This design was run with a modified .lib file in place of the original IHP SG13G2 PDK's. Gate delays, capacitances and power were changed (see the excerpt below), so these are not the results of the original IHP SG13G2. The PDK's .lef, .gds and wire RC files are unchanged.

**src/rtl/hazard_pkg.sv**
```systemverilog
// Shared types and the forwarding compare used by the pipeline hazard controller.
// Shadow stages carry only the fields needed to resolve data and load-use hazards.
package hazard_pkg;

  localparam int RF_W = 5;

  typedef enum logic [1:0] {
    FWD_REG = 2'b00,
    FWD_MEM = 2'b01,
    FWD_WB  = 2'b10
  } fwd_sel_t;

  typedef struct packed {
    logic            valid;
    logic            regwrite;
    logic            memread;
    logic [RF_W-1:0] rd;
    logic [RF_W-1:0] rs1;
    logic [RF_W-1:0] rs2;
  } shadow_stage_t;

  localparam shadow_stage_t SHADOW_BUBBLE = '0;

  // x0 is never a forwarding source, so an unused operand (folded to 0) never matches.
  function automatic logic fwd_match(input shadow_stage_t stg, input logic [RF_W-1:0] rs);
    return stg.valid && stg.regwrite && (stg.rd != '0) && (stg.rd == rs);
  endfunction

  function automatic fwd_sel_t fwd_select(input shadow_stage_t mem,
                                          input shadow_stage_t wb,
                                          input logic [RF_W-1:0] rs);
    if (fwd_match(mem, rs))
      return FWD_MEM;
    else if (fwd_match(wb, rs))
      return FWD_WB;
    else
      return FWD_REG;
  endfunction

endpackage

```
**src/rtl/sat_counter.sv**
```systemverilog
// Saturating up-counter for debug statistics; sticks at all-ones instead of wrapping.
module sat_counter #(
  parameter int W = 32
) (
  input  logic         clk,
  input  logic         reset,
  input  logic         inc,
  output logic [W-1:0] count
);

  always_ff @(posedge clk) begin
    if (reset)
      count <= '0;
    else if (inc && (count != '1))
      count <= count + W'(1);
  end

endmodule

```
**src/rtl/hazard_ctrl.sv**
```systemverilog
// Pipeline hazard controller: shadows EX/MEM/WB destination state to drive forwarding
// selects, load-use stalls and redirect flushes, plus saturating debug counters.
module hazard_ctrl
  import hazard_pkg::*;
#(
  parameter int RF_ADDRESS = 5,
  parameter int CNT_W      = 32
) (
  input  logic                  clk,
  input  logic                  reset,
  input  logic                  id_valid,
  input  logic [RF_ADDRESS-1:0] id_rs1,
  input  logic [RF_ADDRESS-1:0] id_rs2,
  input  logic [RF_ADDRESS-1:0] id_rd,
  input  logic                  id_uses_rs1,
  input  logic                  id_uses_rs2,
  input  logic                  id_regwrite,
  input  logic                  id_memread,
  input  logic                  ex_redirect,
  output logic [1:0]            fwd_a,
  output logic [1:0]            fwd_b,
  output logic                  pc_en,
  output logic                  ifid_en,
  output logic                  ifid_flush,
  output logic                  idex_bubble,
  output logic [CNT_W-1:0]      cycle_cnt,
  output logic [CNT_W-1:0]      stall_cnt,
  output logic [CNT_W-1:0]      flush_cnt,
  output logic [CNT_W-1:0]      retire_cnt
);

  shadow_stage_t ex_q, mem_q, wb_q, ex_d;
  logic          use_hit, stall_raw, stall, flush;
  logic          unused_wb_bits;

  assign use_hit = (id_uses_rs1 && (id_rs1 == ex_q.rd)) ||
                   (id_uses_rs2 && (id_rs2 == ex_q.rd));
  assign stall_raw = ex_q.valid && ex_q.memread && (ex_q.rd != '0) && use_hit && id_valid;

  // A redirect means the ID instruction is on the wrong path, so it may not stall.
  assign flush = ex_redirect;
  assign stall = stall_raw && !flush && !reset;

  assign pc_en       = !stall;
  assign ifid_en     = !stall;
  assign ifid_flush  = flush;
  assign idex_bubble = stall || flush;

  assign fwd_a = 2'(fwd_select(mem_q, wb_q, ex_q.rs1));
  assign fwd_b = 2'(fwd_select(mem_q, wb_q, ex_q.rs2));

  always_comb begin
    ex_d = SHADOW_BUBBLE;
    if (id_valid && !stall && !flush) begin
      ex_d.valid    = 1'b1;
      ex_d.regwrite = id_regwrite;
      ex_d.memread  = id_memread;
      ex_d.rd       = id_rd;
      ex_d.rs1      = id_uses_rs1 ? id_rs1 : '0;
      ex_d.rs2      = id_uses_rs2 ? id_rs2 : '0;
    end
  end

  always_ff @(posedge clk) begin
    if (reset) begin
      ex_q  <= SHADOW_BUBBLE;
      mem_q <= SHADOW_BUBBLE;
      wb_q  <= SHADOW_BUBBLE;
    end else begin
      ex_q  <= ex_d;
      mem_q <= ex_q;
      wb_q  <= mem_q;
    end
  end

  assign unused_wb_bits = ^{wb_q.memread, wb_q.rs1, wb_q.rs2};

  sat_counter #(.W(CNT_W)) u_cycle_cnt (
    .clk(clk), .reset(reset), .inc(1'b1), .count(cycle_cnt)
  );

  sat_counter #(.W(CNT_W)) u_stall_cnt (
    .clk(clk), .reset(reset), .inc(stall), .count(stall_cnt)
  );

  sat_counter #(.W(CNT_W)) u_flush_cnt (
    .clk(clk), .reset(reset), .inc(flush), .count(flush_cnt)
  );

  sat_counter #(.W(CNT_W)) u_retire_cnt (
    .clk(clk), .reset(reset), .inc(wb_q.valid), .count(retire_cnt)
  );

endmodule
```
**config.mk**
```make
export PLATFORM = ihp-sg13g2
export DESIGN_NAME = hazard_ctrl
export DESIGN_NICKNAME = d
export VERILOG_FILES = /design/src/rtl/hazard_pkg.sv /design/src/rtl/sat_counter.sv /design/src/rtl/hazard_ctrl.sv
export SDC_FILE = /design/constraint.sdc
export NUM_CORES = 1
export LEC_CHECK = 0
export BUFFER_PORTS_ARGS = -buffer_cell sg13g2_buf_2
export CAP_MARGIN = 40
export CORE_MARGIN = 20
export CORE_UTILIZATION = 45
export CTS_BUF_LIST = sg13g2_buf_8 sg13g2_buf_16
export DETAILED_ROUTE_END_ITERATION = 8
export LIB_FILES = /design/modified/sg13g2_stdcell_typ_1p20V_25C.lib
export PLACE_DENSITY = 0.67
export SLEW_MARGIN = 15
export SYNTH_ARGS = -nofsm -noshare
export SYNTH_HDL_FRONTEND = slang
export SYNTH_HIERARCHICAL = 1
export SYNTH_SLANG_ARGS = --single-unit
```
**constraint.sdc**
```tcl
create_clock -name clk -period 9.6 [get_ports clk]
set_input_delay 0.96 -clock clk [delete_from_list [all_inputs] [get_ports clk]]
set_output_delay 0.96 -clock clk [all_outputs]
set_load 0.005 [all_outputs]
```
**ihp-sg13g2_excerpts/config.mk**
```make
# Excerpt of ihp-sg13g2/config.mk
# A value set with ?= is a default, which the design's own settings replace.
export DONT_USE_CELLS += \
sg13g2_lgcp_1 \
sg13g2_sighold \
sg13g2_slgcp_1 \
sg13g2_dfrbp_2
export IO_PLACER_V ?= Metal2
export IO_PLACER_H ?= Metal3
export MIN_ROUTING_LAYER    ?= Metal2
export MAX_ROUTING_LAYER    ?= Metal5
```
**ihp-sg13g2_excerpts/tech.lef**
```lef
# Excerpt of ihp-sg13g2/lef/sg13g2_tech.lef
LAYER Metal2
  TYPE ROUTING ;
  DIRECTION VERTICAL ;
  PITCH 0.48 ;
  WIDTH 0.20 ;
END Metal2
LAYER Metal3
  TYPE ROUTING ;
  DIRECTION HORIZONTAL ;
  PITCH 0.42 ;
  WIDTH 0.20 ;
END Metal3
LAYER Metal4
  TYPE ROUTING ;
  DIRECTION VERTICAL ;
  PITCH 0.48 ;
  WIDTH 0.20 ;
END Metal4
LAYER Metal5
  TYPE ROUTING ;
  DIRECTION HORIZONTAL ;
  PITCH 0.42 ;
  WIDTH 0.20 ;
END Metal5
# Excerpt of ihp-sg13g2/lef/sg13g2_stdcell.lef
SITE CoreSite
  CLASS CORE ;
  SIZE 0.48 BY 3.78 ;
END CoreSite
```
**ihp-sg13g2_excerpts/setRC.tcl**
```tcl
# Excerpt of ihp-sg13g2/setRC.tcl
# Resistance in kohm and capacitance in pF, per um of wire. Final timing uses extracted values instead.
set_layer_rc -layer Metal2 -resistance 2.53519E-03 -capacitance 1.69121E-04
set_layer_rc -layer Metal3 -resistance 1.54329E-03 -capacitance 1.82832E-04
set_layer_rc -layer Metal4 -resistance 6.31424E-04 -capacitance 1.66454E-04
set_layer_rc -layer Metal5 -resistance 6.84051E-04 -capacitance 8.57431E-05
set_wire_rc -signal -resistance 2.07259E-03 -capacitance 1.73072E-04
set_wire_rc -clock -resistance 2.48603E-03 -capacitance 1.44812E-04
```
**ihp-sg13g2_excerpts/modified/cells.lib**
```liberty
/* modified .lib (not the original values) */
/* An excerpt, not the whole library; the values are the modified ones that the flow read. Cells:
   for some kinds of gate, the type with the most total area after synthesis of run 1. Some cells of
   the worst setup path after layout of run 1 are included. Delay tables are given for some arcs of
   that path, cut to the rows and columns near its slews and loads. Where several tables fit an
   arc's edges, the slowest sets its delay; tables that set no delay on this path are left out. The
   other tables are samples, cut to their first index points. Everything else is left out. */
/* /design/modified/sg13g2_stdcell_typ_1p20V_25C.lib (modified) */
library (sg13g2_stdcell_typ_1p20V_25C) {
  delay_model : table_lookup;
  capacitive_load_unit (1,pf);
  leakage_power_unit : "1pW";
  time_unit : "1ns";
  voltage_unit : "1V";
  nom_voltage : 1.2;
  power_lut_template (POWER_7x7ds1) {
    variable_1 : input_transition_time;
    variable_2 : total_output_net_capacitance;
  }
  lu_table_template (TIMING_DELAY_7x7ds1) {
    variable_1 : input_net_transition;
    variable_2 : total_output_net_capacitance;
  }
  power_lut_template (passive_POWER_7x1ds1) {
    variable_1 : input_transition_time;
  }
  cell (sg13g2_a21oi_1) {
    area : 9.072;
    cell_leakage_power : 107.608;
    pin (Y) {
      direction : "output";
      function : "!((A1*A2)+B1)";
      max_capacitance : 0.3;
      timing () {
        related_pin : "A2";
        timing_sense : negative_unate;
        timing_type : combinational;
        cell_rise (TIMING_DELAY_7x7ds1) {
          index_1 ("0.0186, 0.0966");
          index_2 ("0.001, 0.0234");
          values ( \
            "0.11044, 0.374767", \
            "0.16708, 0.44147" \
          );
        }
      }
      internal_power () {
        related_pin : "B1";
        rise_power (POWER_7x7ds1) {
          index_1 ("0.0186, 0.0966, 0.174");
          index_2 ("0.001, 0.0234, 0.039");
          values ( \
            "0.00127877, 0.00153391, 0.00151038", \
            "0.00124488, 0.00139201, 0.00141939", \
            "0.00133269, 0.00134835, 0.00138228" \
          );
        }
      }
    }
    pin (A1) {
      direction : "input";
      capacitance : 0.00337559;
    }
    pin (A2) {
      direction : "input";
      capacitance : 0.00341543;
    }
    pin (B1) {
      direction : "input";
      capacitance : 0.00322368;
    }
  }
  cell (sg13g2_and2_1) {
    area : 9.072;
    cell_leakage_power : 99.0792;
    pin (X) {
      direction : "output";
      function : "(A*B)";
      max_capacitance : 0.3;
      timing () {
        related_pin : "A";
        timing_sense : positive_unate;
        timing_type : combinational;
        cell_rise (TIMING_DELAY_7x7ds1) {
          index_1 ("0.0186, 0.0966");
          index_2 ("0.001, 0.0234");
          values ( \
            "0.0888387, 0.18101", \
            "0.131973, 0.225448" \
          );
        }
      }
    }
    pin (A) {
      direction : "input";
      capacitance : 0.00315277;
    }
    pin (B) {
      direction : "input";
      capacitance : 0.00314479;
    }
  }
  cell (sg13g2_buf_1) {
    area : 7.2576;
    pin (X) {
      direction : "output";
      function : "A";
      max_capacitance : 0.3;
      timing () {
        related_pin : "A";
        timing_sense : positive_unate;
        timing_type : combinational;
        cell_rise (TIMING_DELAY_7x7ds1) {
          index_1 ("0.3294, 0.6408, 1.263");
          index_2 ("0.0234, 0.039, 0.0648");
          values ( \
            "0.415543, 0.504681, 0.651484", \
            "0.510466, 0.59884, 0.745456", \
            "0.646103, 0.734316, 0.879762" \
          );
        }
      }
    }
    pin (A) {
      direction : "input";
      capacitance : 0.002535;
    }
  }
  cell (sg13g2_buf_8) {
    area : 23.5872;
    cell_leakage_power : 775.813;
    pin (X) {
      direction : "output";
      function : "A";
      max_capacitance : 2.4;
    }
    pin (A) {
      direction : "input";
      capacitance : 0.00959367;
    }
  }
  cell (sg13g2_dfrbpq_1) {
    area : 48.9888;
    cell_leakage_power : 520.726;
    pin (Q) {
      direction : "output";
      function : "IQ";
      max_capacitance : 0.3;
      timing () {
        related_pin : "CLK";
        timing_sense : non_unate;
        timing_type : rising_edge;
        cell_fall (TIMING_DELAY_7x7ds1) {
          index_1 ("0.0186, 0.0966, 0.174");
          index_2 ("0.001, 0.0234, 0.039");
          values ( \
            "0.191313, 0.259306, 0.302226", \
            "0.237949, 0.306098, 0.349188", \
            "0.269299, 0.337413, 0.380456" \
          );
        }
      }
    }
    pin (CLK) {
      direction : "input";
      capacitance : 0.00376676;
      internal_power () {
        rise_power (passive_POWER_7x1ds1) {
          index_1 ("0.0186, 0.0966");
          values ( \
            "0.010384, 0.0100209" \
          );
        }
      }
    }
    pin (D) {
      direction : "input";
      capacitance : 0.00193068;
    }
    pin (RESET_B) {
      direction : "input";
      capacitance : 0.00691786;
    }
    ff (IQ,IQN) {
      clear : "RESET_B'";
      clocked_on : "CLK";
      next_state : "D";
    }
  }
  cell (sg13g2_inv_1) {
    area : 5.4432;
    cell_leakage_power : 77.4939;
    pin (Y) {
      direction : "output";
      function : "!(A)";
      max_capacitance : 0.3;
      timing () {
        related_pin : "A";
        timing_sense : negative_unate;
        timing_type : combinational;
        cell_rise (TIMING_DELAY_7x7ds1) {
          index_1 ("0.0186, 0.0966");
          index_2 ("0.001, 0.0234, 0.039");
          values ( \
            "0.0265285, 0.109517, 0.165297", \
            "0.0513851, 0.164319, 0.222321" \
          );
        }
      }
    }
    pin (A) {
      direction : "input";
      capacitance : 0.00352696;
    }
  }
  cell (sg13g2_nand2_1) {
    area : 7.2576;
    pin (Y) {
      direction : "output";
      function : "!(A*B)";
      max_capacitance : 0.3;
      timing () {
        related_pin : "B";
        timing_sense : negative_unate;
        timing_type : combinational;
        cell_fall (TIMING_DELAY_7x7ds1) {
          index_1 ("0.174, 0.3294, 0.6408");
          index_2 ("0.0234, 0.039");
          values ( \
            "0.363264, 0.488404", \
            "0.458034, 0.598834", \
            "0.605496, 0.778935" \
          );
        }
      }
    }
    pin (A) {
      direction : "input";
      capacitance : 0.00297251;
    }
    pin (B) {
      direction : "input";
      capacitance : 0.00306746;
    }
  }
  cell (sg13g2_nand4_1) {
    area : 10.8864;
    cell_leakage_power : 129.116;
    pin (Y) {
      direction : "output";
      function : "!(A*B*C*D)";
      max_capacitance : 0.3;
    }
    pin (A) {
      direction : "input";
      capacitance : 0.00295716;
    }
    pin (B) {
      direction : "input";
      capacitance : 0.00310065;
    }
    pin (C) {
      direction : "input";
      capacitance : 0.00311994;
    }
    pin (D) {
      direction : "input";
      capacitance : 0.00308932;
    }
  }
  cell (sg13g2_nor2_1) {
    area : 7.2576;
    cell_leakage_power : 79.6066;
    pin (Y) {
      direction : "output";
      function : "!(A+B)";
      max_capacitance : 0.3;
    }
    pin (A) {
      direction : "input";
      capacitance : 0.0031319;
    }
    pin (B) {
      direction : "input";
      capacitance : 0.00300663;
    }
  }
  cell (sg13g2_nor4_2) {
    area : 21.7728;
    pin (Y) {
      direction : "output";
      function : "!(A+B+C+D)";
      max_capacitance : 0.6;
      timing () {
        related_pin : "B";
        timing_sense : negative_unate;
        timing_type : combinational;
        cell_rise (TIMING_DELAY_7x7ds1) {
          index_1 ("0.0966, 0.174, 0.3294, 0.6408");
          index_2 ("0.001, 0.0468, 0.078");
          values ( \
            "0.270133, 0.836211, 1.21522", \
            "0.303982, 0.879741, 1.25955", \
            "0.350622, 0.962284, 1.34414", \
            "0.406896, 1.10915, 1.50768" \
          );
        }
      }
    }
    pin (A) {
      direction : "input";
      capacitance : 0.00593165;
    }
    pin (B) {
      direction : "input";
      capacitance : 0.00588867;
    }
    pin (C) {
      direction : "input";
      capacitance : 0.00584222;
    }
    pin (D) {
      direction : "input";
      capacitance : 0.00569999;
    }
  }
  cell (sg13g2_o21ai_1) {
    area : 9.072;
    cell_leakage_power : 163.366;
    pin (Y) {
      direction : "output";
      function : "!((A1+A2)*B1)";
      max_capacitance : 0.3;
      timing () {
        related_pin : "A1";
        timing_sense : negative_unate;
        timing_type : combinational;
        cell_rise (TIMING_DELAY_7x7ds1) {
          index_1 ("0.0186, 0.0966, 0.174");
          index_2 ("0.001, 0.0234");
          values ( \
            "0.0802098, 0.268352", \
            "0.114418, 0.307238", \
            "0.136661, 0.340518" \
          );
        }
      }
      internal_power () {
        related_pin : "B1";
        rise_power (POWER_7x7ds1) {
          index_1 ("0.0186, 0.0966, 0.174");
          index_2 ("0.001, 0.0234");
          values ( \
            "0.00144996, 0.00188966", \
            "0.00131865, 0.00168758", \
            "0.0014456, 0.00156373" \
          );
        }
      }
    }
    pin (A1) {
      direction : "input";
      capacitance : 0.00445045;
    }
    pin (A2) {
      direction : "input";
      capacitance : 0.00440959;
    }
    pin (B1) {
      direction : "input";
      capacitance : 0.00423671;
    }
  }
  cell (sg13g2_or3_1) {
    area : 12.7008;
    pin (X) {
      direction : "output";
      function : "(A+B+C)";
      max_capacitance : 0.3;
      timing () {
        related_pin : "B";
        timing_sense : positive_unate;
        timing_type : combinational;
        cell_fall (TIMING_DELAY_7x7ds1) {
          index_1 ("0.174, 0.3294, 0.6408");
          index_2 ("0.001, 0.0234, 0.039");
          values ( \
            "0.256895, 0.368309, 0.424132", \
            "0.303262, 0.4195, 0.476052", \
            "0.367265, 0.493336, 0.551686" \
          );
        }
      }
    }
    pin (A) {
      direction : "input";
      capacitance : 0.00332061;
    }
    pin (B) {
      direction : "input";
      capacitance : 0.00323537;
    }
    pin (C) {
      direction : "input";
      capacitance : 0.00307594;
    }
  }
  cell (sg13g2_or3_2) {
    area : 14.5152;
    cell_leakage_power : 172.089;
    pin (X) {
      direction : "output";
      function : "(A+B+C)";
      max_capacitance : 0.6;
    }
    pin (A) {
      direction : "input";
      capacitance : 0.00330968;
    }
    pin (B) {
      direction : "input";
      capacitance : 0.00322757;
    }
    pin (C) {
      direction : "input";
      capacitance : 0.00306779;
    }
  }
  cell (sg13g2_tiehi) {
    area : 7.2576;
    cell_leakage_power : 46.4529;
    pin (L_HI) {
      direction : "output";
      function : "1";
    }
  }
  cell (sg13g2_xor2_1) {
    area : 14.5152;
    cell_leakage_power : 238.414;
    pin (X) {
      direction : "output";
      function : "(A^B)";
      max_capacitance : 0.3;
      timing () {
        related_pin : "B";
        timing_sense : positive_unate;
        timing_type : combinational;
        when : "!A";
        cell_fall (TIMING_DELAY_7x7ds1) {
          index_1 ("0.0966, 0.174");
          index_2 ("0.001, 0.0234, 0.039");
          values ( \
            "0.199677, 0.310671, 0.373846", \
            "0.237511, 0.351297, 0.41523" \
          );
        }
      }
    }
    pin (A) {
      direction : "input";
      capacitance : 0.00626234;
    }
    pin (B) {
      direction : "input";
      capacitance : 0.00559781;
    }
  }
}
```
# results with the modified .lib
After elaboration in Yosys (flattened, before gate mapping):

Cells that the tools add are included.
Widths: inputs -> output; s select.

* flip-flop bits (word level): 160
* latch bits: 0
* RAM bits: 0
* ROM bits: 0
* bits of input ports: 23
* output and inout bits: 136
* word-level logic and storage cells: 72
* memories: 0

* add/subtract/negate cells: 4
* multipliers: 0
* div/mod/pow operators: 0
* magnitude comparators: 0
* equality and inequality tests: 10
* shift-type cells: 0
* multiplexer cells: 7
* bitwise logic cells: 3
* reduce and logical (&&, ||, !) cells: 32

Operators with widths (count)
* $add 32x1->32 const B: 4
* $ne 32x32->1 const B: 4
* $eq 5x5->1: 6
* $logic_and 1x1->1: 21
* $mux 18: 1
* $reduce_bool 5->1: 3
* $mux 5: 2
* $mux 2: 4
* $reduce_or 3->1: 2
* $logic_not 1->1: 3
* $not 1->1: 3
* $logic_or 1x1->1: 2
* $reduce_or 2->1: 1

Depth between registers and ports, before layout:

Gate-level depths: netlist of run 1.

* depth after elaboration: 12
* gate-level depth with buffers: 11
* depth with buffers taken out: 9

Modules after synthesis:

Netlist of run 1, hierarchy kept.

Modules (own cells, without submodules)
* sat_counter: times used 4, cells each 194, area each 3162.5 µm², sequential area each 1567.6 µm²
* hazard_ctrl: times used 1, cells each 149, area each 2826.8 µm², sequential area each 1567.6 µm²

Worst setup path before layout of run 1:

Ideal clock, no wire load.

* path type: input -> register
* start: input port id_rs1[0]
* end: register u_stall_cnt.count[13]
* setup time: 0.200 ns
* data arrival time: 4.397 ns
* data required time: 9.400 ns
* setup slack: 5.004 ns
* cell stages on the path: 11
* path buffers: 2
* cell sequence: xor2_1 -> nor4_2 -> a22oi_1 -> nor2_1 -> nand2_1 -> nor4_2 -> buf_8 -> o21ai_1 -> buf_8 -> nand3b_1 -> a21oi_1

* longest elaborated chain between the ends: 8

Ends and longest elaborated chain
* start, declared: line hazard_ctrl.sv:12 `input logic [RF_ADDRESS-1:0] id_rs1,`
* $eq 5x5->1: line hazard_ctrl.sv:36 `assign use_hit = (id_uses_rs1 && (id_rs1 == ex_q.rd)) ||`
* $logic_and 1x1->1: line hazard_ctrl.sv:36
* $logic_or 1x1->1: line hazard_ctrl.sv:36
* $logic_and 1x1->1 (2 in series): line hazard_ctrl.sv:38 `assign stall_raw = ex_q.valid && ex_q.memread && (ex_q.rd != '0) && use_hit && id_valid;`
* $logic_and 1x1->1 (2 in series): line hazard_ctrl.sv:42 `assign stall = stall_raw && !flush && !reset;`
* via stall: line hazard_ctrl.sv:33 `logic use_hit, stall_raw, stall, flush;`
* $logic_and 1x1->1: line sat_counter.sv:14 `else if (inc && (count != '1))`
* end signal, assigned: line sat_counter.sv:15 `count <= count + W'(1);`
* end, declared: line sat_counter.sv:8 `output logic [W-1:0] count`

The timed path passes the listed nets, and every way through them passes these cells.
A chain may end at the register's enable or synchronous reset.

Worst setup path in the final report of run 1:

* start: register ex_q[10] in the netlist's numbering
* end: register u_stall_cnt.count[24]

* longest elaborated chain between the ends: 8
* elaborated cells on any way between the ends: 12
* classes of those cells: 2 x eq/ne; 10 x reduce/logical

Ends and longest elaborated chain
* start, declared: line hazard_ctrl.sv:32 `shadow_stage_t ex_q, mem_q, wb_q, ex_d;`
* start signal, assigned: line hazard_ctrl.sv:66 `ex_q <= SHADOW_BUBBLE;`
* start signal, assigned: line hazard_ctrl.sv:70 `ex_q <= ex_d;`
* $eq 5x5->1 (on tied branches): line hazard_ctrl.sv:36, hazard_ctrl.sv:37
* $logic_and 1x1->1 (on tied branches): line hazard_ctrl.sv:36, hazard_ctrl.sv:37
* $logic_or 1x1->1: line hazard_ctrl.sv:36
* $logic_and 1x1->1 * (2 in series): line hazard_ctrl.sv:38
* $logic_and 1x1->1 * (2 in series): line hazard_ctrl.sv:42
* via stall: line hazard_ctrl.sv:33
* $logic_and 1x1->1 *: line sat_counter.sv:14

The timed path passes the listed nets; every way through them passes the cells marked *.

Cells and area after synthesis of run 1, for the excerpt's cell types:

Instances and area
* dfrbpq_1: count 160, area 7838.2 µm²
* o21ai_1: count 77, area 698.5 µm²
* a21oi_1: count 72, area 653.2 µm²
* xor2_1: count 44, area 638.7 µm²
* nand4_1: count 48, area 522.5 µm²
* nor2_1: count 60, area 435.5 µm²
* nand2_1: count 54, area 391.9 µm²
* inv_1: count 70, area 381.0 µm²
* or3_2: count 24, area 348.4 µm²
* or3_1: count 25, area 317.5 µm²
* and2_1: count 24, area 217.7 µm²
* buf_8: count 9, area 212.3 µm²
* buf_1: count 23, area 166.9 µm²
* nor4_2: count 6, area 130.6 µm²
* tiehi: count 5, area 36.3 µm²
* types not in the excerpt (18): count 224, area 2487.5 µm²
* total: count 925, area 15476.8 µm²

Cell delays on the worst setup path of the routed design of run 1:

Extracted parasitics: loads include the wires, and delays are computed at the effective capacitance, not at the whole load.

* path type: register -> register
* launch clock arrival: 0.9148 ns

Arc by arc
* dfrbpq_1: arc CLK->Q, transitions rise->fall, input wire delay 0.0000 ns, input slew 0.0597 ns, fanout 4, load capacitance 0.0365 pF, arc delay 0.3195 ns, output arrival 1.2342 ns
* xor2_1: arc B->X, transitions fall->fall, input wire delay 0.0012 ns, input slew 0.1454 ns, fanout 1, load capacitance 0.0070 pF, arc delay 0.2537 ns, output arrival 1.4891 ns
* nor4_2: arc B->Y, transitions fall->rise, input wire delay 0.0001 ns, input slew 0.1543 ns, fanout 1, load capacitance 0.0051 pF, arc delay 0.3471 ns, output arrival 1.8363 ns
* a22oi_1: arc A1->Y, transitions rise->fall, input wire delay 0.0000 ns, input slew 0.2391 ns, fanout 2, load capacitance 0.0232 pF, arc delay 0.4873 ns, output arrival 2.3236 ns
* nor2_1: arc A->Y, transitions fall->rise, input wire delay 0.0008 ns, input slew 0.3721 ns, fanout 5, load capacitance 0.0281 pF, arc delay 0.6542 ns, output arrival 2.9787 ns
* nand2_1: arc B->Y, transitions rise->fall, input wire delay 0.0004 ns, input slew 0.5619 ns, fanout 5, load capacitance 0.0282 pF, arc delay 0.6191 ns, output arrival 3.5981 ns
* nor4_2: arc B->Y, transitions fall->rise, input wire delay 0.0007 ns, input slew 0.4427 ns, fanout 4, load capacitance 0.0256 pF, arc delay 0.7165 ns, output arrival 4.3153 ns
* buf_1: arc A->X, transitions rise->rise, input wire delay 0.0007 ns, input slew 0.6776 ns, fanout 8, load capacitance 0.0375 pF, arc delay 0.5980 ns, output arrival 4.9140 ns
* nand3_1: arc C->Y, transitions rise->fall, input wire delay 0.0003 ns, input slew 0.3300 ns, fanout 6, load capacitance 0.0281 pF, arc delay 0.6020 ns, output arrival 5.5163 ns
* or3_1: arc B->X, transitions fall->fall, input wire delay 0.0004 ns, input slew 0.5298 ns, fanout 1, load capacitance 0.0059 pF, arc delay 0.3715 ns, output arrival 5.8881 ns
* a21oi_1: arc A2->Y, transitions fall->rise, input wire delay 0.0000 ns, input slew 0.0760 ns, fanout 1, load capacitance 0.0052 pF, arc delay 0.2029 ns, output arrival 6.0910 ns

* data arrival time: 6.0910 ns
* data required time: 10.3121 ns
* setup slack: 4.2210 ns

# results with the modified .lib
==> impl_metrics.env, run 1 <==
export IMPL_layout_commonest_cell="tiehi"
export IMPL_start_of_the_worst_register_to_register_path="ex_q[10]"
export IMPL_max_freq_mhz=186
export IMPL_fin_worst_skew_ns=0.00988
export IMPL_final_layout_size_suffix_gt1_share_pct=19.9
export IMPL_grt_setup_unrepaired="false"
export IMPL_fin_ws_ns=4.22
export IMPL_cts_sink_count=160
export IMPL_final_hold_worst_slack_ns=0.346
export IMPL_syn_avg_cell_area_um2=16.7
export IMPL_ys_seq_elements=160
export IMPL_tap_cell_count=0
export IMPL_timing_final_setup_violations=0
export IMPL_post_cts_setup_buffer_count=0
export IMPL_final_util_pct=57.7
export IMPL_outcome="finished, violations left"
export IMPL_post_route_period_util_pct=56.0
export IMPL_cts_tree="built"
export IMPL_start_kind="register"
export IMPL_floorplan_initialDensity_pct=46.0
export IMPL_grt_max_degree=17
export IMPL_timing_critical_path_to_type="register"
export IMPL_clkLatencyLatePin_ns=0.93
export IMPL_worst_setup_path_endpoint="u_stall_cnt/count[24]"
export IMPL_cells_after_synth=925
export IMPL_place_gp_congestion=0.559
export IMPL_gr_usage_all_layers_pct=7.77
export IMPL_grt_use_metal3_pct=12.3
export IMPL_grt_overflow_total=0
export IMPL_power_density_nw_per_um2=78.7
export IMPL_wirelength_mm=29.6
export IMPL_timing_reg2reg_worst_path_depth=10
export IMPL_die_area_um2=50800
export IMPL_path_cells="xor2_1, nor4_2, a22oi_1, nor2_1, nand2_1, nor4_2, buf_1, nand3_1, or3_1, a21oi_1"
export IMPL_grt_pass1_vias=7375
export IMPL_drt_first_iter_violations=362
export IMPL_top_level_ports=159
export IMPL_fanout_violations=1
export IMPL_total_leakage_power_nw=857
export IMPL_dieHeight_um=225
export IMPL_hold_path_class="input pin to register"
export IMPL_synth_area_leaders="dfrbpq_1 (51%), o21ai_1 (4.5%), a21oi_1 (4.2%)"
export IMPL_ctsHtreeMaxLevel=5
export IMPL_drv_slew=0
export IMPL_worst_path_max_delay_cell="nor4_2"
export IMPL_ff2ff_setup_slack_ns=4.22
export IMPL_metal2_usage_in_global_routing_pct=19.2
export IMPL_worst_ep_required_time_ns=10.31
export IMPL_cts_made_buffers=49
export IMPL_finalInstanceArea_um2=19400
export IMPL_detailed_place_hpwl_mm=22.8
export IMPL_placement_rows=48
export IMPL_sequential_fraction_of_the_synthesis_area_pct=50.6
export IMPL_tightest_slew_ns=0.843
export IMPL_area_growth_synth_to_final_pct=25.3
export IMPL_worst_ep_arrival_time_ns=6.09
export IMPL_grt_antenna_before_repair=0
export IMPL_placeableCoreArea_um2=33600
export IMPL_cpMostUsedCell="nor4_2"
export IMPL_vdd_ir_drop_worst_mv=1.73
export IMPL_fp_dieW_um=225
export IMPL_firstDrtPassIters=4
export IMPL_worstPathMaxFanout=8
export IMPL_placed_area_um2=17900
export IMPL_reg2reg_to="u_stall_cnt/count[24]"
export IMPL_num_nets_final=1319
export IMPL_critPathMaxStageDelay_ns=0.72
export IMPL_grt_most_used_layer="Metal2"
export IMPL_clock_tree_root_cell="buf_8"
export IMPL_synth_lib_cells_used_distinct=33
export IMPL_max_cap_violations=0
export IMPL_failed_checks="fanout limit"
export IMPL_clk_pin_slew_ns=0.06
export IMPL_max_slew_margin_pct=66.4
export IMPL_number_of_nets_with_antenna_violations_after_routing=0
export IMPL_startpoint="ex_q[10]"
export IMPL_drc=0
export IMPL_report_final_hold_viol_count=0
export IMPL_synth_area_um2=15500
export IMPL_final_setup_tns_ns=0
export IMPL_ctsResizeCount=0
export IMPL_grt_pass1_wl_mm=47.3
export IMPL_viasPerCell=5.60
export IMPL_post_drt_wl_per_cell_um=22.9
export IMPL_yosys_warnings=7
export IMPL_most_common_layout_cells="tiehi (163), dfrbpq_1 (160), buf_2 (158)"
export IMPL_cts_buffer_depth=3
export IMPL_pre_cts_slack_ns=3.53
export IMPL_antennaDiodeCount=0
export IMPL_netlist_top_cell_by_area="dfrbpq_1"
export IMPL_metal4_usage_pct=0.310
export IMPL_vias=7247
export IMPL_finalWorstPathRequiredPeriod_ns=5.38
export IMPL_post_cts_hold_buffer_count=0
export IMPL_synth_top_cell_area_share_pct=50.6
export IMPL_timing_setup_critical_path_class="register to register"
export IMPL_port_buffers=158
[sequential cells by signal, indices dropped and copies added (netlist names)]
signal              count
ex_q                   18
mem_q                   7
u_cycle_cnt/count      32
u_flush_cnt/count      32
u_retire_cnt/count     32
u_stall_cnt/count      32
wb_q                    7
[final cells by class]
| type | count | area [um^2] |
|---|---|---|
| tie cells | 163 | 1180 |
| flip-flops and latches | 160 | 7840 |
| inverters | 70 | 381 |
| fillers | 1837 | 14200 |
| repair buffers | 199 | 1730 |
| clock buffers | 49 | 1500 |
| multi-input cells | 653 | 6760 |
[metrics by stage]
stage,instances,total power [W]
3_3_place_gp,1245,0.000897
3_5_place_dp,1245,0.000897
2_1_floorplan,1083,0.000887
4_1_cts,1294,0.00154
6_report,1294,0.00153
5_1_grt,1294,0.00157
[worst min-delay path by stage]
stage | endpoint | startpoint | depth (start not counted) | slack, ns
final | ex_q[13] | id_rd[3] | 3 | 0.35
after global routing | ex_q[13] | id_rd[3] | 3 | 0.31
after CTS | ex_q[14] | id_rd[4] | 3 | 0.32
after detailed placement | mem_q[16] | ex_q[16] | 1 | 0.38
after global placement | mem_q[16] | ex_q[16] | 1 | 0.38
after floorplan | mem_q[16] | ex_q[16] | 1 | 0.37
[cell usage after synthesis]
cell,number
nand2b_1,10
nand3_1,48
and4_1,4
nand2_1,54
nor2_2,7
o21ai_1,77
a221oi_1,8
nor3_1,36
nor4_2,6
nand3b_1,4
xor2_1,44
or3_1,25
nor2_1,60
dfrbpq_1,160
buf_1,23
inv_1,70
and4_2,8
buf_16,1
or3_2,24
xnor2_1,26
nand4_1,48
and2_1,24
or2_1,9
and3_1,12
buf_2,4
nor2b_1,23
buf_8,9
or4_1,2
a21oi_1,72
nor4_1,15
tiehi,5
nor3_2,6
a22oi_1,1
[metal layers]
layer,vias up,wire length [um]
Metal5,-,4
Metal3,97,13200
Metal1,3915,-
Metal4,2,659
Metal2,3233,15700
[cells by family after synthesis]
group                  share of synthesized area, %
other                                         0.234
AO/OA/AOI/OAI                                  9.55
AND/OR/NAND/NOR                                27.6
buffers and inverters                          5.44
flip-flops                                     50.6
XOR/XNOR                                       6.57
[power by group]
part | total [W] | switching, W | internal [W]
combinational | 0.0000332 | 0.0000246 | 0.00000843
clock | 0.000646 | 0.000256 | 0.000390
sequential | 0.000848 | 0.00000365 | 0.000844
[worst max-delay path, delay by kind of cell (launching register included)]
family	cells	cell delay (ns)
DFF	1	0.32
xor gates and xnor gates	1	0.25
AOI/OAI and AO/OA	2	0.69
and+or+nand+nor	6	3.31
buffers and inverters	1	0.60
No activity file was read; power rests on OpenSTA's default activity.
==> inputs of run 2 (changes only) <==
--- a/config.mk
+++ b/config.mk
@@ -12,7 +12,7 @@
 export CTS_BUF_LIST = sg13g2_buf_8 sg13g2_buf_16
 export DETAILED_ROUTE_END_ITERATION = 8
 export LIB_FILES = /design/modified/sg13g2_stdcell_typ_1p20V_25C.lib
-export PLACE_DENSITY = 0.67
+export PLACE_DENSITY = 0.7
 export SLEW_MARGIN = 15
 export SYNTH_ARGS = -nofsm -noshare
 export SYNTH_HDL_FRONTEND = slang
==> constraint.sdc (replaced) <==
create_clock -name clk -period 4.6 [get_ports clk]
set_input_delay 0.46 -clock clk [delete_from_list [all_inputs] [get_ports clk]]
set_output_delay 0.46 -clock clk [all_outputs]
set_load 0.005 [all_outputs]
# results with the modified .lib
==> impl_metrics.env, run 2 (synthesized netlist as in run 1, its figures left out) <==
export IMPL_placeableCoreArea_um2=33600
export IMPL_place_gp_congestion=0.546
export IMPL_cts_sink_count=160
export IMPL_number_of_nets_with_antenna_violations_after_routing=0
export IMPL_total_leakage_power_nw=845
export IMPL_most_common_layout_cells="tiehi (163), dfrbpq_1 (160), buf_2 (159)"
export IMPL_grt_overflow_total=0
export IMPL_placement_rows=48
export IMPL_finalWorstPathRequiredPeriod_ns=4.21
export IMPL_floorplan_initialDensity_pct=46.0
export IMPL_power_density_nw_per_um2=160
export IMPL_grt_pass1_wl_mm=48.1
export IMPL_detailed_place_hpwl_mm=22.9
export IMPL_start_of_the_worst_register_to_register_path="ex_q[11]"
export IMPL_post_drt_wl_per_cell_um=22.6
export IMPL_port_buffers=158
export IMPL_tap_cell_count=0
export IMPL_nFillCells=1777
export IMPL_reg2reg_to="u_stall_cnt/count[10]"
export IMPL_grt_setup_unrepaired="false"
export IMPL_worst_ep_arrival_time_ns=4.93
export IMPL_cts_made_buffers=49
export IMPL_worst_path_max_delay_cell="dlygate4sd3_1"
export IMPL_clkLatencyLatePin_ns=0.92
export IMPL_drv_slew=0
export IMPL_worstPathMaxFanout=4
export IMPL_grt_max_degree=17
export IMPL_ff2ff_setup_slack_ns=0.55
export IMPL_fin_ws_ns=0.393
export IMPL_vdd_ir_drop_worst_mv=2.31
export IMPL_tightest_slew_ns=0.853
export IMPL_post_route_period_util_pct=91.5
export IMPL_pre_cts_slack_ns=-0.0543
export IMPL_worst_ep_required_time_ns=5.32
export IMPL_whs_path_depth=4
export IMPL_failed_checks="fanout limit"
export IMPL_fraction_of_power_consumed_by_the_clock_network_pct=42.0
export IMPL_max_cap_violations=0
export IMPL_dieHeight_um=225
export IMPL_outcome="finished, violations left"
export IMPL_worstHoldEndpoint="ex_q[5]"
export IMPL_area_growth_synth_to_final_pct=29.0
export IMPL_report_final_hold_viol_count=0
export IMPL_timing_reg2reg_worst_path_depth=11
export IMPL_cts_buffer_depth=3
export IMPL_clock_tree_root_cell="buf_8"
export IMPL_fp_dieW_um=225
export IMPL_final_hold_worst_slack_ns=0.0857
export IMPL_vias=7497
export IMPL_gr_usage_all_layers_pct=7.86
export IMPL_timing_setup_critical_path_class="input pin to register"
export IMPL_timing_final_setup_violations=0
export IMPL_hold_start="id_rs1[0]"
export IMPL_critPathMaxStageDelay_ns=0.74
export IMPL_cts_tree="built"
export IMPL_grt_antenna_before_repair=0
export IMPL_firstDrtPassIters=4
export IMPL_viasPerCell=5.61
export IMPL_fin_worst_skew_ns=0.0145
export IMPL_hold_path_class="input pin to register"
export IMPL_seq_power_share_pct=55.5
export IMPL_antennaDiodeCount=0
export IMPL_num_nets_final=1362
export IMPL_die_area_um2=50800
export IMPL_drc=0
export IMPL_grt_pass1_vias=7549
export IMPL_start_kind="input pin"
export IMPL_max_slew_margin_pct=66.0
export IMPL_top_level_ports=159
export IMPL_drt_first_iter_violations=403
export IMPL_layout_commonest_cell="tiehi"
export IMPL_wirelength_mm=30.2
export IMPL_intPower_w=0.00260
export IMPL_cp_buffers_inverters=4
export IMPL_max_freq_mhz=238
export IMPL_ctsHtreeMaxLevel=5
export IMPL_total_switching_power_w=0.000589
export IMPL_final_layout_size_suffix_gt1_share_pct=19.6
export IMPL_startpoint="id_rs1[4]"
export IMPL_combinational_fraction_of_design_power_pct=2.5
export IMPL_timing_critical_path_to_type="register"
export IMPL_fanout_violations=1
export IMPL_power_share_switching_pct=18.5
export IMPL_path_cells="dlygate4sd3_1, buf_2, xor2_1, nor4_2, a22oi_1, nor2_2, nand2_2, nor4_2, buf_1, o21ai_1, buf_1, or3_2, a21oi_1"
export IMPL_delay_heaviest_family_cp="simple AND/OR/NAND/NOR gates"
export IMPL_clk_pin_slew_ns=0.06
-- run 2: changes by cell type in the layout (fill, tap and decap cells not counted), sizes merged --
cell | before | now
dlygate4sd3 | 0 | 26
buf | 248 | 265
-- run 2: layer usage --
metal,routed length (um),up-vias,part of all wire [%],track usage (%)
Metal5,0,-,0,0
Metal4,611,0,2.0,0
Metal2,16400,3354,54,20.0
Metal3,13100,125,44,12.3
Metal1,-,4018,-,-
-- run 2: layout make-up --
type,count,area [um^2],area share [%]
Sequential cell,160,7840,39.2
Multi-Input combinational cell,653,6770,33.9
Timing Repair Buffer,242,2300,11.5
Clock buffer,49,1500,7.53
Tie cell,163,1180,5.92
Inverter,70,381,1.91
-- run 2: worst max-delay path by stage --
stage	to	slack (ns)	cells after the start
after floorplan	u_stall_cnt/count[13]	0.50	11
after global placement	u_stall_cnt/count[15]	0.06	12
after detailed placement	u_stall_cnt/count[15]	-0.05	12
after CTS	u_stall_cnt/count[10]	0.10	13
after global routing	u_stall_cnt/count[13]	0.06	13
final	u_stall_cnt/count[10]	0.39	13
-- run 2: what timing repair did --
action,in CTS,in global routing
hold endpoints to repair,18,1
hold buffers,25,1
setup buffers,0,2
gates resized for setup,0,3
setup endpoints to repair,0,22
-- run 2: power by group through the flow --
| stage | registers (W) | clock network [W] | logic [W] |
|---|---|---|---|
| final | 0.00177 | 0.00134 | 0.0000802 |
| after global routing | 0.00177 | 0.00143 | 0.0000902 |
| after CTS | 0.00177 | 0.00137 | 0.0000771 |
| after detailed placement | 0.00180 | 0 | 0.0000686 |
| after global placement | 0.00180 | 0 | 0.0000676 |
| after floorplan | 0.00180 | 0 | 0.0000485 |
-- run 2: worst min-delay path, stage by stage --
cell and delay [ns]:
buf_2 0.14, buf_1 0.18, inv_1 0.06, nor3_1 0.11
-- run 2: stage by stage --
stage | utilization, % | power (W) | instance area [um^2] | instances | setup TNS [ns]
CTS | 59.3 | 0.00321 | 19900 | 1334 | 0
global placement | 53.6 | 0.00187 | 18000 | 1260 | 0
floorplan | - | 0.00185 | 16600 | 1083 | 0
finish | 59.4 | 0.00319 | 20000 | 1337 | 0
detailed placement | 53.6 | 0.00187 | 18000 | 1260 | -0.176
global route | 59.4 | 0.00329 | 20000 | 1337 | 0
==> inputs of run 3 (changes only) <==
--- a/config.mk
+++ b/config.mk
@@ -12,7 +12,7 @@
 export CTS_BUF_LIST = sg13g2_buf_8 sg13g2_buf_16
 export DETAILED_ROUTE_END_ITERATION = 8
 export LIB_FILES = /design/modified/sg13g2_stdcell_typ_1p20V_25C.lib
-export PLACE_DENSITY = 0.7
+export PLACE_DENSITY = 0.67
 export SLEW_MARGIN = 15
 export SYNTH_ARGS = -nofsm -noshare
 export SYNTH_HDL_FRONTEND = slang
==> constraint.sdc (replaced) <==
create_clock -name clk -period 5.3 [get_ports clk]
set_input_delay 0.53 -clock clk [delete_from_list [all_inputs] [get_ports clk]]
set_output_delay 0.53 -clock clk [all_outputs]
set_load 0.005 [all_outputs]
# results with the modified .lib
==> impl_metrics.env, run 3 (synthesized netlist as in run 1, its figures left out) <==
export IMPL_worst_ep_required_time_ns=6.02
export IMPL_firstDrtPassIters=4
export IMPL_whs_path_depth=3
export IMPL_placeableCoreArea_um2=33600
export IMPL_grt_pass1_wl_mm=47.0
export IMPL_die_area_um2=50800
export IMPL_number_of_nets_with_antenna_violations_after_routing=0
export IMPL_dieHeight_um=225
export IMPL_area_growth_synth_to_final_pct=27.5
export IMPL_power_density_nw_per_um2=140
export IMPL_cpMostUsedCell="nor4_2"
export IMPL_p_total_w=0.00277
export IMPL_worstPathMaxFanout=7
export IMPL_worst_path_max_delay_cell="nand4_1"
export IMPL_drt_first_iter_violations=358
export IMPL_start_of_the_worst_register_to_register_path="ex_q[10]"
export IMPL_timing_critical_path_to_type="register"
export IMPL_layout_commonest_cell="tiehi"
export IMPL_critPathMaxStageDelay_ns=1.07
export IMPL_worst_ep_arrival_time_ns=5.64
export IMPL_grt_setup_unrepaired="false"
export IMPL_floorplan_initialDensity_pct=46.0
export IMPL_viasPerCell=5.54
export IMPL_ff2ff_setup_slack_ns=0.67
export IMPL_grt_antenna_before_repair=0
export IMPL_clkLatencyLatePin_ns=0.92
export IMPL_start_kind="input pin"
export IMPL_max_cap_violations=0
export IMPL_grt_overflow_total=0
export IMPL_failed_checks="fanout limit"
export IMPL_wirelength_mm=29.6
export IMPL_vias=7297
export IMPL_fanout_violations=1
export IMPL_post_cts_hold_buffer_count=18
export IMPL_ctsHtreeMaxLevel=5
export IMPL_vdd_ir_drop_worst_mv=4.35
export IMPL_fin_worst_skew_ns=0.0124
export IMPL_timing_final_setup_violations=0
export IMPL_outcome="finished, violations left"
export IMPL_cts_made_buffers=49
export IMPL_ctsResizeCount=0
export IMPL_cts_tree="built"
export IMPL_most_common_layout_cells="tiehi (163), dfrbpq_1 (160), buf_2 (158)"
export IMPL_timing_reg2reg_worst_path_depth=9
export IMPL_max_freq_mhz=203
export IMPL_grt_max_degree=17
export IMPL_final_setup_tns_ns=0
export IMPL_total_leakage_power_nw=849
export IMPL_port_buffers=158
export IMPL_top_level_ports=159
export IMPL_placement_rows=48
export IMPL_tightest_slew_ns=0.900
export IMPL_report_final_hold_viol_count=0
export IMPL_place_gp_congestion=0.553
export IMPL_drv_slew=0
export IMPL_tap_cell_count=0
export IMPL_post_cts_setup_buffer_count=0
export IMPL_num_nets_final=1342
export IMPL_final_layout_size_suffix_gt1_share_pct=19.6
export IMPL_hold_start="id_uses_rs2"
export IMPL_worstHoldEndpoint="ex_q[2]"
export IMPL_final_util_pct=58.7
export IMPL_antennaDiodeCount=0
export IMPL_cts_sink_count=160
export IMPL_max_slew_margin_pct=64.1
export IMPL_fp_dieW_um=225
export IMPL_hold_path_class="input pin to register"
export IMPL_drc=0
export IMPL_finalWorstPathRequiredPeriod_ns=4.91
export IMPL_clock_tree_root_cell="buf_8"
export IMPL_grt_pass1_vias=7331
export IMPL_gr_usage_all_layers_pct=7.71
export IMPL_path_cells="dlygate4sd3_1, buf_2, xor2_1, nor4_2, a22oi_1, nor2_1, nand2_1, nor4_2, nand4_1, o21ai_1, a21oi_1"
export IMPL_cts_buffer_depth=3
export IMPL_timing_setup_critical_path_class="input pin to register"
export IMPL_post_route_period_util_pct=92.7
export IMPL_detailed_place_hpwl_mm=22.5
export IMPL_post_drt_wl_per_cell_um=22.5
export IMPL_reg2reg_to="u_stall_cnt/count[28]"
export IMPL_clk_pin_slew_ns=0.06
run 3: changes by cell type in the layout (fill, tap and decap cells not counted):
cell           previous run  this run
buf_1                    56        46
dlygate4sd3_1            26        18
buf_2                   159       158
buf_8                    34        33
nand2_1                  53        54
nand2_2                   1         0
nor2_1                   59        60
nor2_2                    8         7
run 3: worst max path at each step:
stage	from	endpoint	slack [ns]
after global routing	id_rs1[1]	u_stall_cnt/count[28]	0.09
after detailed placement	id_rs1[0]	u_stall_cnt/count[27]	0.42
after global placement	id_rs1[0]	u_stall_cnt/count[27]	0.47
final	id_rs1[1]	u_stall_cnt/count[28]	0.39
after floorplan	id_rs1[0]	u_stall_cnt/count[13]	1.13
after CTS	id_rs1[0]	u_stall_cnt/count[28]	0.48
run 3: through the flow:
step	std cells	hold slack, ns	setup slack (ns)	area, um^2
finish	1317	0.0525	0.386	19700
global route	1317	0.0191	0.0867	19700
CTS	1317	0.00859	0.482	19700
detailed placement	1250	0.375	0.418	17900
global placement	1250	0.376	0.474	17900
floorplan	1083	0.370	1.13	16600
run 3: per-layer routing:
metal	part of all wire, %	wire length (um)	GRT usage (%)	up-vias
Metal2	55	16200	19.8	3204
Metal5	0.091	27	0	-
Metal1	-	-	-	3973
Metal4	1.9	568	0	3
Metal3	43	12800	11.9	117
run 3: report_power, final:
part	internal (W)	switching [W]
sequential	0.00153	0.00000667
combinational	0.0000206	0.0000461
clock	0.000705	0.000459
run 3: critical path: cells and delay by family:
| family | cells | cell delay, ns |
|---|---|---|
| AND/OR/NAND/NOR | 5 | 2.80 |
| XOR/XNOR | 1 | 0.21 |
| AO/OA/AOI/OAI | 3 | 1.09 |
| buffers and inverters | 2 | 1.00 |
run 3: cell type report:
type	count	area (um^2)
fill	1809	13900
tie	163	1180
inverter	70	381
sequential	160	7840
timing repair buffer	222	2060
multi-input combinational	653	6760
clock buffer	49	1500
